File: src/rtl/debug_dump_ctrl.sv
// debug_dump_ctrl: walks the core's debug read ports (register file, then a
// data-memory window) and streams each captured word out as a tagged
// valid/ready beat.
module debug_dump_ctrl #(
  parameter int unsigned     XLEN      = 32,
  parameter int unsigned     NUM_RF    = 32,
  parameter logic [XLEN-1:0] DF_BASE   = '0,
  parameter int unsigned     DF_WORDS  = 16,
  parameter int unsigned     DF_STRIDE = 4
) (
  input  logic            clk,
  input  logic            rst,
  input  logic            start,
  input  logic            abort,
  output logic [4:0]      debug_addr_RF,
  input  logic [XLEN-1:0] debug_data_RF,
  output logic [XLEN-1:0] debug_addr_DF,
  input  logic [XLEN-1:0] debug_data_DF,
  output logic            out_valid,
  input  logic            out_ready,
  output logic            out_src,
  output logic [XLEN-1:0] out_idx,
  output logic [XLEN-1:0] out_data,
  output logic            busy,
  output logic            done
);

  // Counter widths cover NUM_RF-1 and DF_WORDS-1; at least one bit each.
  localparam int unsigned     RF_IW   = (NUM_RF > 1) ? $clog2(NUM_RF) : 1;
  localparam int unsigned     DF_KW   = (DF_WORDS > 1) ? $clog2(DF_WORDS) : 1;
  localparam logic [RF_IW-1:0] RF_LAST = RF_IW'(NUM_RF - 1);
  localparam logic [DF_KW-1:0] DF_LAST = DF_KW'((DF_WORDS > 0) ? DF_WORDS - 1 : 0);
  localparam logic [XLEN-1:0]  DF_STEP = XLEN'(DF_STRIDE);

  typedef enum logic [2:0] {
    S_IDLE    = 3'd0,
    S_RF_ADDR = 3'd1,
    S_RF_OUT  = 3'd2,
    S_DF_ADDR = 3'd3,
    S_DF_OUT  = 3'd4,
    S_DONE    = 3'd5
  } state_t;

  state_t           r_state;
  logic [RF_IW-1:0] r_i;
  logic [DF_KW-1:0] r_k;
  logic [4:0]       r_addr_rf;
  logic [XLEN-1:0]  r_addr_df;
  logic             r_valid;
  logic             r_src;
  logic [XLEN-1:0]  r_idx;
  logic [XLEN-1:0]  r_data;
  logic             r_busy;
  logic             r_done;

  // Dump sequencer: the debug addresses are registered alongside the index
  // counters so the core's combinational read is settled by the capture edge.
  always_ff @(posedge clk) begin
    if (rst) begin
      r_state   <= S_IDLE;
      r_i       <= '0;
      r_k       <= '0;
      r_addr_rf <= '0;
      r_addr_df <= '0;
      r_valid   <= 1'b0;
      r_src     <= 1'b0;
      r_idx     <= '0;
      r_data    <= '0;
      r_busy    <= 1'b0;
      r_done    <= 1'b0;
    end else begin
      r_done <= 1'b0;
      case (r_state)
        S_IDLE: begin
          if (start && !abort) begin
            r_state   <= S_RF_ADDR;
            r_i       <= '0;
            r_addr_rf <= '0;
            r_busy    <= 1'b1;
          end
        end

        S_RF_ADDR: begin
          if (abort) begin
            r_state <= S_IDLE;
            r_busy  <= 1'b0;
          end else begin
            r_data  <= debug_data_RF;
            r_idx   <= XLEN'(r_i);
            r_src   <= 1'b0;
            r_valid <= 1'b1;
            r_state <= S_RF_OUT;
          end
        end

        S_RF_OUT: begin
          // abort wins over a simultaneous handshake; the beat was still taken
          if (abort) begin
            r_valid <= 1'b0;
            r_state <= S_IDLE;
            r_busy  <= 1'b0;
          end else if (out_ready) begin
            r_valid <= 1'b0;
            if (r_i == RF_LAST) begin
              if (DF_WORDS == 0) begin
                r_state <= S_DONE;
                r_done  <= 1'b1;
              end else begin
                r_state   <= S_DF_ADDR;
                r_k       <= '0;
                r_addr_df <= DF_BASE;
              end
            end else begin
              r_i       <= r_i + 1'b1;
              r_addr_rf <= 5'(r_i + 1'b1);
              r_state   <= S_RF_ADDR;
            end
          end
        end

        S_DF_ADDR: begin
          if (abort) begin
            r_state <= S_IDLE;
            r_busy  <= 1'b0;
          end else begin
            r_data  <= debug_data_DF;
            r_idx   <= r_addr_df;
            r_src   <= 1'b1;
            r_valid <= 1'b1;
            r_state <= S_DF_OUT;
          end
        end

        S_DF_OUT: begin
          if (abort) begin
            r_valid <= 1'b0;
            r_state <= S_IDLE;
            r_busy  <= 1'b0;
          end else if (out_ready) begin
            r_valid <= 1'b0;
            if (r_k == DF_LAST) begin
              r_state <= S_DONE;
              r_done  <= 1'b1;
            end else begin
              r_k       <= r_k + 1'b1;
              // address wraps modulo 2^XLEN by plain truncation
              r_addr_df <= r_addr_df + DF_STEP;
              r_state   <= S_DF_ADDR;
            end
          end
        end

        S_DONE: begin
          r_state <= S_IDLE;
          r_busy  <= 1'b0;
        end

        default: begin
          r_state <= S_IDLE;
          r_busy  <= 1'b0;
          r_valid <= 1'b0;
        end
      endcase
    end
  end

  assign debug_addr_RF = r_addr_rf;
  assign debug_addr_DF = r_addr_df;
  assign out_valid     = r_valid;
  assign out_src       = r_src;
  assign out_idx       = r_idx;
  assign out_data      = r_data;
  assign busy          = r_busy;
  assign done          = r_done;

endmodule

File: config.mk
export PLATFORM = asap7
export DESIGN_NAME = debug_dump_ctrl
export DESIGN_NICKNAME = d
export VERILOG_FILES = /design/src/rtl/debug_dump_ctrl.sv
export SDC_FILE = /design/constraint.sdc
export NUM_CORES = 1
export LEC_CHECK = 0
export ABC_AREA = 1
export BUFFER_PORTS_ARGS = -buffer_cell BUFx3_ASAP7_75t_R
export CAP_MARGIN = 20
export CORE_MARGIN = 1
export CORE_UTILIZATION = 50
export CORNER = TC
export DETAILED_ROUTE_END_ITERATION = 12
export PLACE_DENSITY = 0.82
export SYNTH_ARGS = -nofsm -noshare
export SYNTH_HDL_FRONTEND = slang
export SYNTH_SLANG_ARGS = --single-unit
File: constraint.sdc
# times in ps, capacitances in fF
create_clock -name clk -period 721 [get_ports clk]
set_clock_uncertainty 15 [all_clocks]
set_input_delay 108.15 -clock clk [delete_from_list [all_inputs] [get_ports clk]]
set_output_delay 108.15 -clock clk [all_outputs]
set_load 2 [all_outputs]
File: asap7_excerpts/config.mk
# Some lines of asap7/config.mk
# The design's config.mk overrides what is set with ?=.
export DONT_USE_CELLS          = *x1p*_ASAP7* *xp*_ASAP7*
export DONT_USE_CELLS          += SDF* ICG*
export IO_PLACER_H             ?= M4
export IO_PLACER_V             ?= M5
export MIN_ROUTING_LAYER       ?= M2
export MIN_CLK_ROUTING_LAYER   ?= M4
export MAX_ROUTING_LAYER       ?= M7
File: asap7_excerpts/tech.lef
# Some lines of asap7/lef/asap7_tech_1x_201209.lef
LAYER M1
  TYPE ROUTING ;
  DIRECTION VERTICAL ;
  PITCH 0.036 ;
  WIDTH 0.018 ;
END M1
LAYER M2
  TYPE ROUTING ;
  DIRECTION HORIZONTAL ;
  WIDTH 0.018 ;
  PITCH 0.045 0.036 ;
END M2
LAYER M3
  TYPE ROUTING ;
  DIRECTION VERTICAL ;
  PITCH 0.036 ;
  WIDTH 0.018 ;
END M3
LAYER M4
  TYPE ROUTING ;
  DIRECTION HORIZONTAL ;
  PITCH 0.048 ;
  WIDTH 0.024 ;
END M4
LAYER M5
  TYPE ROUTING ;
  DIRECTION VERTICAL ;
  PITCH 0.048 ;
  WIDTH 0.024 ;
END M5
LAYER M6
  TYPE ROUTING ;
  DIRECTION HORIZONTAL ;
  PITCH 0.064 ;
  WIDTH 0.032 ;
END M6
LAYER M7
  TYPE ROUTING ;
  DIRECTION VERTICAL ;
  PITCH 0.064 ;
  WIDTH 0.032 ;
  TYPE ROUTING ;
  DIRECTION VERTICAL ;
END M7
# Some lines of asap7/lef/asap7sc7p5t_28_R_1x_220121a.lef
SITE asap7sc7p5t
  CLASS CORE ;
  SIZE 0.054 BY 0.270 ;
END asap7sc7p5t
File: asap7_excerpts/setRC.tcl
# Some lines of asap7/setRC.tcl
# kohm/um and fF/um, for estimates until the routed wires are extracted.
set_layer_rc -layer M2 -resistance 4.62311E-02 -capacitance 1.84542E-01
set_layer_rc -layer M3 -resistance 3.63251E-02 -capacitance 1.53955E-01
set_layer_rc -layer M4 -resistance 2.03083E-02 -capacitance 1.89434E-01
set_layer_rc -layer M5 -resistance 1.93005E-02 -capacitance 1.71593E-01
set_layer_rc -layer M6 -resistance 1.18619E-02 -capacitance 1.76146E-01
set_layer_rc -layer M7 -resistance 1.25311E-02 -capacitance 1.47030E-01
set_wire_rc -signal -resistance 3.23151E-02 -capacitance 1.73323E-01
set_wire_rc -clock -resistance 5.13971E-02 -capacitance 1.44549E-01
File: asap7_excerpts/cells.lib
/* Excerpt of the cell library that the flow read, with its values unchanged. Cells: for some kinds
   of gate, the type with the most instances after synthesis (run 1). It also covers part of the
   worst setup path after layout (run 1). Some of that path's arcs have their delay table, with only
   the index points near the path's slews and loads. Further tables are examples, with their first
   few index points only. Units and nominal conditions, the same in each file, are given once.
   Everything else is left out. */
/* asap7/lib/NLDM/asap7sc7p5t_INVBUF_RVT_TT_nldm_220122.lib.gz */
library (asap7sc7p5t_INVBUF_RVT_TT_nldm_211120) {
  delay_model : table_lookup;
  capacitive_load_unit (1,ff);
  leakage_power_unit : "1pW";
  time_unit : "1ps";
  voltage_unit : "1V";
  nom_temperature : 25;
  nom_voltage : 0.7;
  operating_conditions (PVT_0P7V_25C) {
    process : 1;
    temperature : 25;
    voltage : 0.7;
  }
  lu_table_template (delay_template_7x7_x1) {
    variable_1 : input_net_transition;
    variable_2 : total_output_net_capacitance;
  }
  cell (INVx1_ASAP7_75t_R) {
    area : 0.04374;
    leakage_power () {
      value : 51.1588;
    }
    pin (Y) {
      direction : output;
      function : "!A";
      timing () {
        related_pin : "A";
        timing_sense : negative_unate;
        timing_type : combinational;
        cell_rise (delay_template_7x7_x1) {
          index_1 ("80, 160");
          index_2 ("5.76, 11.52, 23.04");
          values ( \
            "54.3196, 77.9532, 123.03", \
            "74.7708, 106.1, 154.007" \
          );
        }
      }
    }
    pin (A) {
      direction : input;
      capacitance : 0.619928;
    }
  }
  cell (INVx4_ASAP7_75t_R) {
    area : 0.08748;
    pin (Y) {
      direction : output;
      function : "!A";
      timing () {
        related_pin : "A";
        timing_sense : negative_unate;
        timing_type : combinational;
        cell_rise (delay_template_7x7_x1) {
          index_1 ("20, 40, 80");
          index_2 ("2.88, 5.76, 11.52");
          values ( \
            "11.1416, 14.9496, 20.9625", \
            "14.9641, 20.2065, 28.0286", \
            "20.1329, 27.3178, 38.2356" \
          );
        }
      }
    }
    pin (A) {
      direction : input;
      capacitance : 2.33645;
    }
  }
}
/* asap7/lib/NLDM/asap7sc7p5t_OA_RVT_TT_nldm_211120.lib.gz */
library (asap7sc7p5t_OA_RVT_TT_nldm_211120) {
  lu_table_template (delay_template_7x7_x1) {
    variable_1 : input_net_transition;
    variable_2 : total_output_net_capacitance;
  }
  cell (OA211x2_ASAP7_75t_R) {
    area : 0.11664;
    pin (Y) {
      direction : output;
      function : "(A1 * B * C) + (A2 * B * C)";
      timing () {
        related_pin : "A2";
        timing_sense : positive_unate;
        timing_type : combinational;
        cell_rise (delay_template_7x7_x1) {
          index_1 ("160, 320");
          index_2 ("1.44, 2.88, 5.76");
          values ( \
            "53.8112, 58.2052, 65.3006", \
            "66.3498, 71.3217, 78.7288" \
          );
        }
      }
    }
    pin (A1) {
      direction : input;
      capacitance : 0.488092;
    }
    pin (A2) {
      direction : input;
      capacitance : 0.516908;
    }
    pin (B) {
      direction : input;
      capacitance : 0.393812;
    }
    pin (C) {
      direction : input;
      capacitance : 0.404454;
    }
  }
}
/* asap7/lib/NLDM/asap7sc7p5t_SEQ_RVT_TT_nldm_220123.lib */
library (asap7sc7p5t_SEQ_RVT_TT_nldm_220123) {
  lu_table_template (delay_template_7x7) {
    variable_1 : input_net_transition;
    variable_2 : total_output_net_capacitance;
  }
  power_lut_template (passive_power_template_7x1) {
    variable_1 : input_transition_time;
  }
  cell (DFFHQNx1_ASAP7_75t_R) {
    area : 0.2916;
    leakage_power () {
      value : 229.737;
    }
    pin (QN) {
      direction : output;
      function : "IQN";
      timing () {
        related_pin : "CLK";
        timing_sense : non_unate;
        timing_type : rising_edge;
        cell_fall (delay_template_7x7) {
          index_1 ("20, 40");
          index_2 ("2.88, 5.76, 11.52");
          values ( \
            "63.9543, 76.3841, 97.0178", \
            "69.5821, 82.014, 102.663" \
          );
        }
      }
    }
    pin (CLK) {
      direction : input;
      capacitance : 0.474736;
      internal_power () {
        when : "(!D * !QN)";
        fall_power (passive_power_template_7x1) {
          index_1 ("5, 10");
          values ( \
            "0.573837, 0.570405" \
          );
        }
      }
    }
    pin (D) {
      direction : input;
      capacitance : 0.558822;
    }
    ff (IQN,IQNN) {
      clocked_on : "CLK";
      next_state : "!D";
    }
  }
}
/* asap7/lib/NLDM/asap7sc7p5t_SIMPLE_RVT_TT_nldm_211120.lib.gz */
library (asap7sc7p5t_SIMPLE_RVT_TT_nldm_211120) {
  lu_table_template (delay_template_7x7_x1) {
    variable_1 : input_net_transition;
    variable_2 : total_output_net_capacitance;
  }
  cell (NAND2x1_ASAP7_75t_R) {
    area : 0.08748;
    leakage_power () {
      value : 91.2355;
    }
    pin (Y) {
      direction : output;
      function : "(!A) + (!B)";
      timing () {
        related_pin : "B";
        timing_sense : negative_unate;
        timing_type : combinational;
        cell_rise (delay_template_7x7_x1) {
          index_1 ("20, 40");
          index_2 ("1.44, 2.88");
          values ( \
            "16.7799, 22.6515", \
            "22.5123, 29.8862" \
          );
        }
      }
    }
    pin (A) {
      direction : input;
      capacitance : 0.990183;
    }
    pin (B) {
      direction : input;
      capacitance : 0.990331;
    }
  }
  cell (NOR2x1_ASAP7_75t_R) {
    area : 0.08748;
    pin (Y) {
      direction : output;
      function : "(!A * !B)";
      timing () {
        related_pin : "B";
        timing_sense : negative_unate;
        timing_type : combinational;
        cell_fall (delay_template_7x7_x1) {
          index_1 ("20, 40, 80");
          index_2 ("1.44, 2.88, 5.76, 11.52, 23.04");
          values ( \
            "14.8341, 19.867, 29.299, 48.0189, 85.2409", \
            "19.5744, 26.2043, 36.3938, 55.0684, 92.5107", \
            "25.9605, 35.1044, 48.7026, 69.7167, 107.044" \
          );
        }
      }
    }
    pin (A) {
      direction : input;
      capacitance : 1.00136;
    }
    pin (B) {
      direction : input;
      capacitance : 1.01718;
    }
  }
}
; Word-level counts from Yosys, hierarchy flattened
; Cells that the tools add are included.
[op_classes]
eq_ne = 22
bitwise_logic = 3
n_reduce_logical = 17
multipliers = 0
div = 0
n_lt_le_gt_ge = 0
n_addsub = 3
n_shift = 0
n_mux = 45
[op_table]
columns = op, count
row1 = $mux W32, 10
row2 = $pmux W32 S2, 3
row3 = $add A32 B3 Y32 const B, 1
row4 = $mux W4, 6
row5 = $ne A2 B2 Y1 const B, 11
row6 = $mux W3, 7
row7 = $mux W5, 4
row8 = $pmux W3 S5, 1
row9 = $pmux W5 S2, 1
row10 = $reduce_and A3 Y1, 3
row11 = $pmux W4 S2, 1
row12 = $reduce_or A4 Y1, 2
row13 = $mux W1, 7
row14 = $reduce_and A7 Y1, 1
row15 = $eq A3 B2 Y1 const B, 2
row16 = $eq A3 B3 Y1 const B, 2
row17 = $ne A3 B3 Y1 const B, 2
row18 = $reduce_bool A2 Y1, 3
row19 = $reduce_or A2 Y1, 3
row20 = $add A5 B1 Y5 const B, 1
row21 = $eq A5 B5 Y1 const B, 1
row22 = $reduce_and A5 Y1, 1
row23 = $add A4 B1 Y4 const B, 1
row24 = $eq A4 B4 Y1 const B, 1
row25 = 11 further kinds, 15
[totals]
mem_count = 0
ramBits = 0
reg_bits = 112
elab_cells = 100
latchBits = 0
romBits = 0

; Longest topological paths before layout
; Gate-level depths: netlist (run 1).
[logic_depth]
ltp_word = 5
mapped_depth = 10
ltp_nobuf = 9

; Worst setup path before layout (run 1)
; No wires, ideal clock.
[synth_timing]
kind = in2reg
start = in abort
end = reg r_addr_df[3] (netlist: debug_addr_DF[3])
stages = 9
setup_time_ps = 21.6
setup_slack_ps = 393.5
t_required_ps = 684.4
path_buffers = 1
arrival_time_ps = 290.9
cell_sequence = INVx1 AND2x2 INVx1 AOI21x1 NAND2x1 NOR2x2 BUFx12f NAND3x1 AOI21x1
[synth_via]
elab_chain_cells = 2
word_cells_on_any_way = 3
cone_classes = eq/ne (2) / reduce/logical (1)
[synth_lines]
columns = item, line_no
row1 = from (decl), 14  ; input logic abort,
row2 = $ne A2 B2 Y1 (no source line), n/a
row3 = $reduce_and A7 Y1 (no source line) *, n/a
row4 = to (signal assigned), 147  ; r_addr_df <= r_addr_df + DF_STEP;
row5 = to (decl), 48  ; logic [XLEN-1:0] r_addr_df;
; Every way passes the cells marked *; elsewhere a longest branch is shown, timed or not.
; A chain may end at the register's enable or synchronous reset.

; Worst setup path after layout (run 1)
[layout_timing]
start = reg r_state[2]
end = reg r_data[24] (netlist: out_data[24])
[layout_via]
elab_chain_cells = 3
word_cells_on_any_way = 7
cone_classes = eq/ne (4) / mux (1) / reduce/logical (2)
[layout_lines]
columns = item, line_no
row1 = from (decl), 44  ; state_t r_state;
row2 = from (signal assigned), 60  ; r_state <= S_IDLE;
row3 = from (signal assigned), 76  ; r_state <= S_RF_ADDR;
row4 = from (signal assigned), 85  ; r_state <= S_IDLE;
row5 = $eq A3 B1 Y1 or $eq A3 B2 Y1 (tied branches), 73  ; case (r_state)
row6 = $ne A2 B2 Y1 (no source line) or $reduce_bool A2 Y1 (tied branches), n/a
row7 = $reduce_and A3 Y1 (no source line), n/a
row8 = to (signal assigned), 88  ; r_data <= debug_data_RF;
row9 = to (signal assigned), 126  ; r_data <= debug_data_DF;
row10 = to (decl), 52  ; logic [XLEN-1:0] r_data;
; Parallel ways exist; a longest one is shown, timed or not.

; Cells and area after synthesis (run 1), for the excerpt's cell types
[synth_cell_usage]
columns = cell, count, total_area_um2
row1 = INVx1, 122, 5.336
row2 = DFFHQNx1, 110, 32.076
row3 = NAND2x1, 81, 7.086
row4 = NOR2x1, 70, 6.124
row5 = OA211x2, 34, 3.966
row6 = INVx4, 2, 0.175
row7 = other types (27), 331, 36.333
row8 = all cells, 750, 91.096

; Cell delays on the worst setup path of the routed design (run 1)
; Loads are pin plus wire capacitance. Wire resistance can move a delay away from a plain table lookup.
[layout_path_start]
kind = reg2reg
launch_clock_arrival_ps = 68.2
[layout_arcs]
columns = cell, arc, edges, wire_delay_in_ps, in_slew_ps, load_fF, arc_delay_ps
row1 = DFFHQNx1, CLK to QN, rise to fall, 0.0, 32.2, 8.08, 87.9
row2 = INVx4, A to Y, fall to rise, 0.5, 70.8, 7.25, 28.1
row3 = NOR2x1, B to Y, rise to fall, 0.2, 34.1, 2.20, 21.4
row4 = NAND2x1, B to Y, fall to rise, 0.2, 37.9, 1.87, 24.0
row5 = NOR2x1, B to Y, rise to fall, 0.2, 27.0, 18.47, 70.0
row6 = INVx1, A to Y, fall to rise, 2.2, 155.0, 21.83, 144.7
row7 = OA211x2, A2 to Y, rise to rise, 5.4, 222.5, 0.82, 56.7
[layout_capture]
arrival_time_ps = 509.7
t_required_ps = 760.7
setup_slack_ps = 251.1

==> flow_metrics.tcl, run 1 <==
set metrics [dict create \
    yosysWarnings 1 \
    hp-start "debug_data_DF[14]" \
    synth_top_area_frac 0.352 \
    finalSetupViolCount 0 \
    drt_iter0_markers 130 \
    hpwl_um 1450 \
    clkTransAtPathRegs_ps 33 \
    cts_tree "done" \
    grt_pass1_wl_um 3130 \
    maxSlewHeadroom 0.198 \
    cts_inserted_buffers 9 \
    synth.distinct_cells 33 \
    p_int_w 0.000272 \
    cts_buffer_depth 2 \
    design_area_um2 108 \
    die_area_um2 240 \
    post_drt_wl_per_cell_um 1.97 \
    required_ps 761 \
    vias 6888 \
    grt_start_max_net_pins 67 \
    cts.sinks 110 \
    drv_cap 0 \
    ys_top_cells_by_count "122 x INVx1, 110 x DFFHQNx1, 81 x NAND2x1, 70 x NOR2x1, 42 x AOI21x1" \
    p_leak_nw 107 \
    synth_cells 750 \
    cellPowerDensity_nw_per_um2 3280 \
    grt_setup_unrepaired "false" \
    min_path_cells 2 \
    worst_setup_path_end_kind "register" \
    ir_drop_mv 1.21 \
    synth.most_common_cell "INVx1" \
    hold_end "out_data[14]" \
    utilization 0.608 \
    final_antenna_net_count 0 \
    placed_cell_area_um2 106 \
    area_delta_synth_final_pct 18.7 \
    drtPass1Iterations 3 \
    htreeDepth 3 \
    insertion_delay_ps 69 \
    timing.final.crit_share 0.652 \
    yosysTopAreaCell "DFFHQNx1" \
    critPathArrivalTime_ps 510 \
    p_seq_frac 0.527 \
    worstSetupPathType "reg -> reg" \
    r2r_cells 6 \
    fmax_ghz 2.13 \
    report.final.slew_viol_count 0 \
    hp-class "in -> reg" \
    n_fill_cell 944 \
    worstReg2RegStart "r_state[2]" \
    die-height_um 15.5 \
    place.gp.congestion 0.557 \
    finalCriticalPeriod_ps 470 \
    synthArstFlopShare 0 \
    track_usage 0.0999 \
    p_sw_w 0.0000833 \
    switching_share 0.235 \
    portBuffers 171 \
    holdBufCountCts 0 \
    cp_max_fo 32 \
    reg2reg_slack_ps 251 \
    design.core.area_um2 178 \
    synth_top_cells_by_area "DFFHQNx1 35%, NAND2x1 7.8%, NOR2x1 6.7%" \
    r2r-end "out_data[24]" \
    overflow 0 \
    final_nets 962 \
    wl_um 1970 \
    num_rows 49 \
    clkPwrFrac 0.357 \
    synth-seq-cells 110 \
    cp-start-kind "register" \
    synth_top_flop_cell "DFFHQNx1" \
    tns_ps 0 \
    synth_area_um2 91.1 \
    viasPerCell 6.92 \
    hold_viol_final 0 \
    combPwrFrac 0.116 \
    drive_gt1_frac 0.370 \
    route.detailed.drc 0 \
    yosysSeqAreaShare 0.352 \
    grt_pass1_vias 6179 \
    cts-root-buf "BUFx4" \
    ios 174 \
    syn_avg_cell_area_um2 0.121 \
    cts_resized 0 \
    worst_pin_slew_ps 257 \
    status "completed" \
    diodes 0 \
    cts_setup_buffers 0 \
    die_x_um 15.5 \
    initial_core_util 0.512 \
]
## cell type report
class                           instances  area, um2  share of cell area
Clock inverter                          1      0.117             0.00108
Multi-Input combinational cell        470       49.8               0.461
Sequential cell                       110       32.1               0.297
Clock buffer                           15       2.35              0.0217
Inverter                              127       5.70              0.0527
Tap cell                               98       2.86              0.0264
Timing Repair Buffer                  173       15.1               0.140
Tie cell                                2     0.0875            0.000809
## sequential cells by signal (all words and copies together), names as in the netlist, 3 cells and up
signal	flops
debug_addr_DF	30
debug_addr_RF	5
out_data	32
out_idx	32
r_k	4
r_state	3
## cell usage in the layout, fill, tap and decap left out, drive strengths merged, types with 26 or more instances in the layout
| cell | count |
|---|---|
| BUF | 188 |
| NAND2 | 83 |
| OAI21 | 26 |
| AND2 | 36 |
| AOI21 | 42 |
| OA211 | 34 |
| INV | 128 |
| OA21 | 41 |
| DFFHQN | 110 |
| OR3 | 34 |
| AO22 | 30 |
| NOR2 | 75 |
## critical path, stage by stage (launching register included)
cell	delay, ps
DFFHQNx1	88
INVx4	28
NOR2x1	21
NAND2x1	24
NOR2x1	70
INVx1	145
OA211x2	57
## per-layer routing
metal  routed length, um  global-route usage  vias to the layer above
M5                    78              0.0332                        0
M1                     -                   -                     2696
M6                     0                   0                        0
M2                   844               0.255                     3648
M7                     0                   0                        -
M3                   848               0.178                      451
M4                   195              0.0244                       93
## power by group through the flow
stage                     combinational, W  sequential (W)  clock, W
after floorplan                  0.0000264        0.000195         0
after global placement           0.0000409        0.000195         0
after detailed placement         0.0000411        0.000195         0
after CTS                        0.0000413        0.000187  0.000128
after global routing             0.0000430        0.000187  0.000133
final                            0.0000412        0.000187  0.000127
## worst max path at each step
stage / cells past startpoint / slack, ps / startpoint / end
floorplan: 9 / 394 / abort / debug_addr_DF[3]
global placement: 6 / 255 / abort / out_data[12]
detailed placement: 6 / 252 / abort / out_data[12]
CTS: 6 / 254 / r_state[2] / out_data[24]
global route: 6 / 227 / r_state[2] / out_data[24]
finish: 6 / 251 / r_state[2] / out_data[24]
## logic make-up after synthesis
group / count (synthesis) / synth area share
and+or+nand+nor: 261 / 0.279
DFF: 110 / 0.352
xor gates and xnor gates: 15 / 0.0264
other: 1 / 0.000480
buffers and inverters: 169 / 0.100
AOI/OAI and AO/OA: 194 / 0.242
## per-stage QoR
| step | cells | hold slack [ps] | worst slack (ps) | total power (W) |
|---|---|---|---|---|
| after floorplan | 751 | 45.0 | 394 | 0.000221 |
| after global placement | 980 | 51.3 | 255 | 0.000236 |
| after detailed placement | 980 | 51.8 | 252 | 0.000236 |
| after CTS | 996 | 47.2 | 254 | 0.000356 |
| after global routing | 996 | 43.0 | 227 | 0.000363 |
| final | 996 | 48.8 | 251 | 0.000355 |
Power figures use the tool's default switching activity.
==> run 2: changes to the inputs <==
PLACE_DENSITY = 0.85   (was 0.82)
clock period = 420 ps   (was 721 ps; I/O delays follow)
==> run 2 against run 1 <==
Effect of this change:
- combinational power increased by 78%
- utilization is 1.1 points higher
- critical path type unchanged
- non-clock buffer count up 21
- largest cell class unchanged
- critical endpoint is now debug_addr_DF[23]
- register-to-register slack worse by 180 ps
- sequential share of layout area down 0.51 points
- critical path depth grew 1
==> flow_metrics.tcl, run 2 (synthesis gave the netlist of run 1 again) <==
set metrics [dict create \
    design.core.area_um2 178 \
    setup_slack_ps 69.9 \
    final_nets 983 \
    p_leak_nw 111 \
    preCtsSetupSlack_ps 75.1 \
    worst_setup_path_end_kind "register" \
    finalCriticalPeriod_ps 350 \
    cts-root-buf "BUFx4" \
    worstReg2RegStart "r_state[2]" \
    wl_um 1970 \
    wl_m2_um 802 \
    maxSlewHeadroom 0.591 \
    critPathArrivalTime_ps 388 \
    die_area_um2 240 \
    reg2reg_slack_ps 70 \
    vias 6950 \
    p_sw_w 0.000142 \
    route.m3.wl_um 876 \
    final_antenna_net_count 0 \
    crit_path_start "r_state[2]" \
    p_int_w 0.000476 \
    p_seq_frac 0.520 \
    post_drt_wl_per_cell_um 1.94 \
    hp-class "in -> reg" \
    insertion_delay_ps 69 \
    ir_drop_mv 2.44 \
    mostFrequentLayoutCell "BUFx3" \
    combPwrFrac 0.119 \
    htreeDepth 3 \
    seq_area_um2 32.1 \
    track_usage 0.0994 \
    grt_pass1_wl_um 3120 \
    clkTransAtPathRegs_ps 32 \
    drt_iter0_markers 184 \
    switching_share 0.230 \
    diodes 0 \
    wl_m4_um 222 \
    cellPowerDensity_nw_per_um2 5610 \
    worstSetupPathType "reg -> reg" \
    finalSetupViolCount 0 \
    status "completed" \
    cts_inserted_buffers 9 \
    n_fill_cell 908 \
    worst_pin_slew_ps 131 \
    overflow 0 \
    report.final.slew_viol_count 0 \
    drive_gt1_frac 0.384 \
    num_rows 49 \
    hpwl_um 1510 \
    drv_cap 0 \
    hp-start "debug_data_DF[31]" \
    multi_input_area_um2 49.8 \
    hold_viol_final 0 \
    ios 174 \
    cts_resized 0 \
    cts_tree "done" \
    grt_start_max_net_pins 53 \
    cts_buffer_depth 2 \
    p_total_w 0.000618 \
    cts.sinks 110 \
    holdBufCountCts 0 \
    viasPerCell 6.83 \
    drtPass1Iterations 4 \
    cp-start-kind "register" \
    tns_ps 0 \
    grt_setup_unrepaired "false" \
    clkPwrFrac 0.361 \
    area_delta_synth_final_pct 20.8 \
    cts_setup_buffers 0 \
    grt_pass1_vias 6292 \
    die-height_um 15.5 \
    die_x_um 15.5 \
    cp_max_fo 12 \
    layout_common_cells "185 x BUFx3, 121 x INVx1, 110 x DFFHQNx1" \
    required_ps 458 \
    timing.final.crit_share 0.834 \
    fmax_ghz 2.86 \
    fin_hold_ws_ps 4.91 \
    portBuffers 171 \
    route.detailed.drc 0 \
    initial_core_util 0.512 \
    place.gp.congestion 0.571 \
]
==> run 2: power groups by stage <==
stage | clock (W) | combinational [W] | sequential, W
floorplan | 0 | 0.0000453 | 0.000334
global placement | 0 | 0.0000716 | 0.000335
detailed placement | 0 | 0.0000719 | 0.000335
CTS | 0.000226 | 0.0000723 | 0.000321
global route | 0.000234 | 0.0000765 | 0.000321
finish | 0.000223 | 0.0000734 | 0.000321
==> run 2: per-stage QoR <==
step           std cells  area (um2)  utilization
3_5_place_dp         993         107        0.601
3_3_place_gp         993         107        0.601
5_1_grt             1017         110        0.619
2_1_floorplan        751        91.1            -
6_report            1017         110        0.619
4_1_cts             1009         109        0.615
==> run 2: cell type report <==
class                   count  area share
clock buffers              14      0.0220
tie cells                   2    0.000795
inverters                 127      0.0518
clock inverters             2     0.00132
repair buffers            194       0.154
multi-input cells         470       0.453
flip-flops and latches    110       0.291
well taps                  98      0.0260
==> run 2: worst paths after layout <==
| kind | end | depth (start not counted) |
|---|---|---|
| setup reg to reg | debug_addr_DF[23] | 7 |
| setup / recovery | debug_addr_DF[23] | 7 |
| hold reg to reg | out_valid | 2 |
| hold / removal | out_data[31] | 2 |
==> run 2: worst max-delay path, cell delays in order, from the launching register on <==
cell,delay (ps)
DFFHQNx1,92
INVx4,26
NAND3x2,24
BUFx3,43
OAI21x1,15
AOI211x1,49
NAND2x2,44
OAI21x1,22
==> run 2: per-layer routing <==
| layer | track usage | up-vias | share of wire |
|---|---|---|---|
| M1 | - | 2738 | - |
| M2 | 0.247 | 3668 | 0.41 |
| M3 | 0.181 | 459 | 0.44 |
| M4 | 0.0300 | 85 | 0.11 |
| M5 | 0.0280 | 0 | 0.036 |
| M6 | 0 | 0 | 0 |
| M7 | 0 | - | 0 |
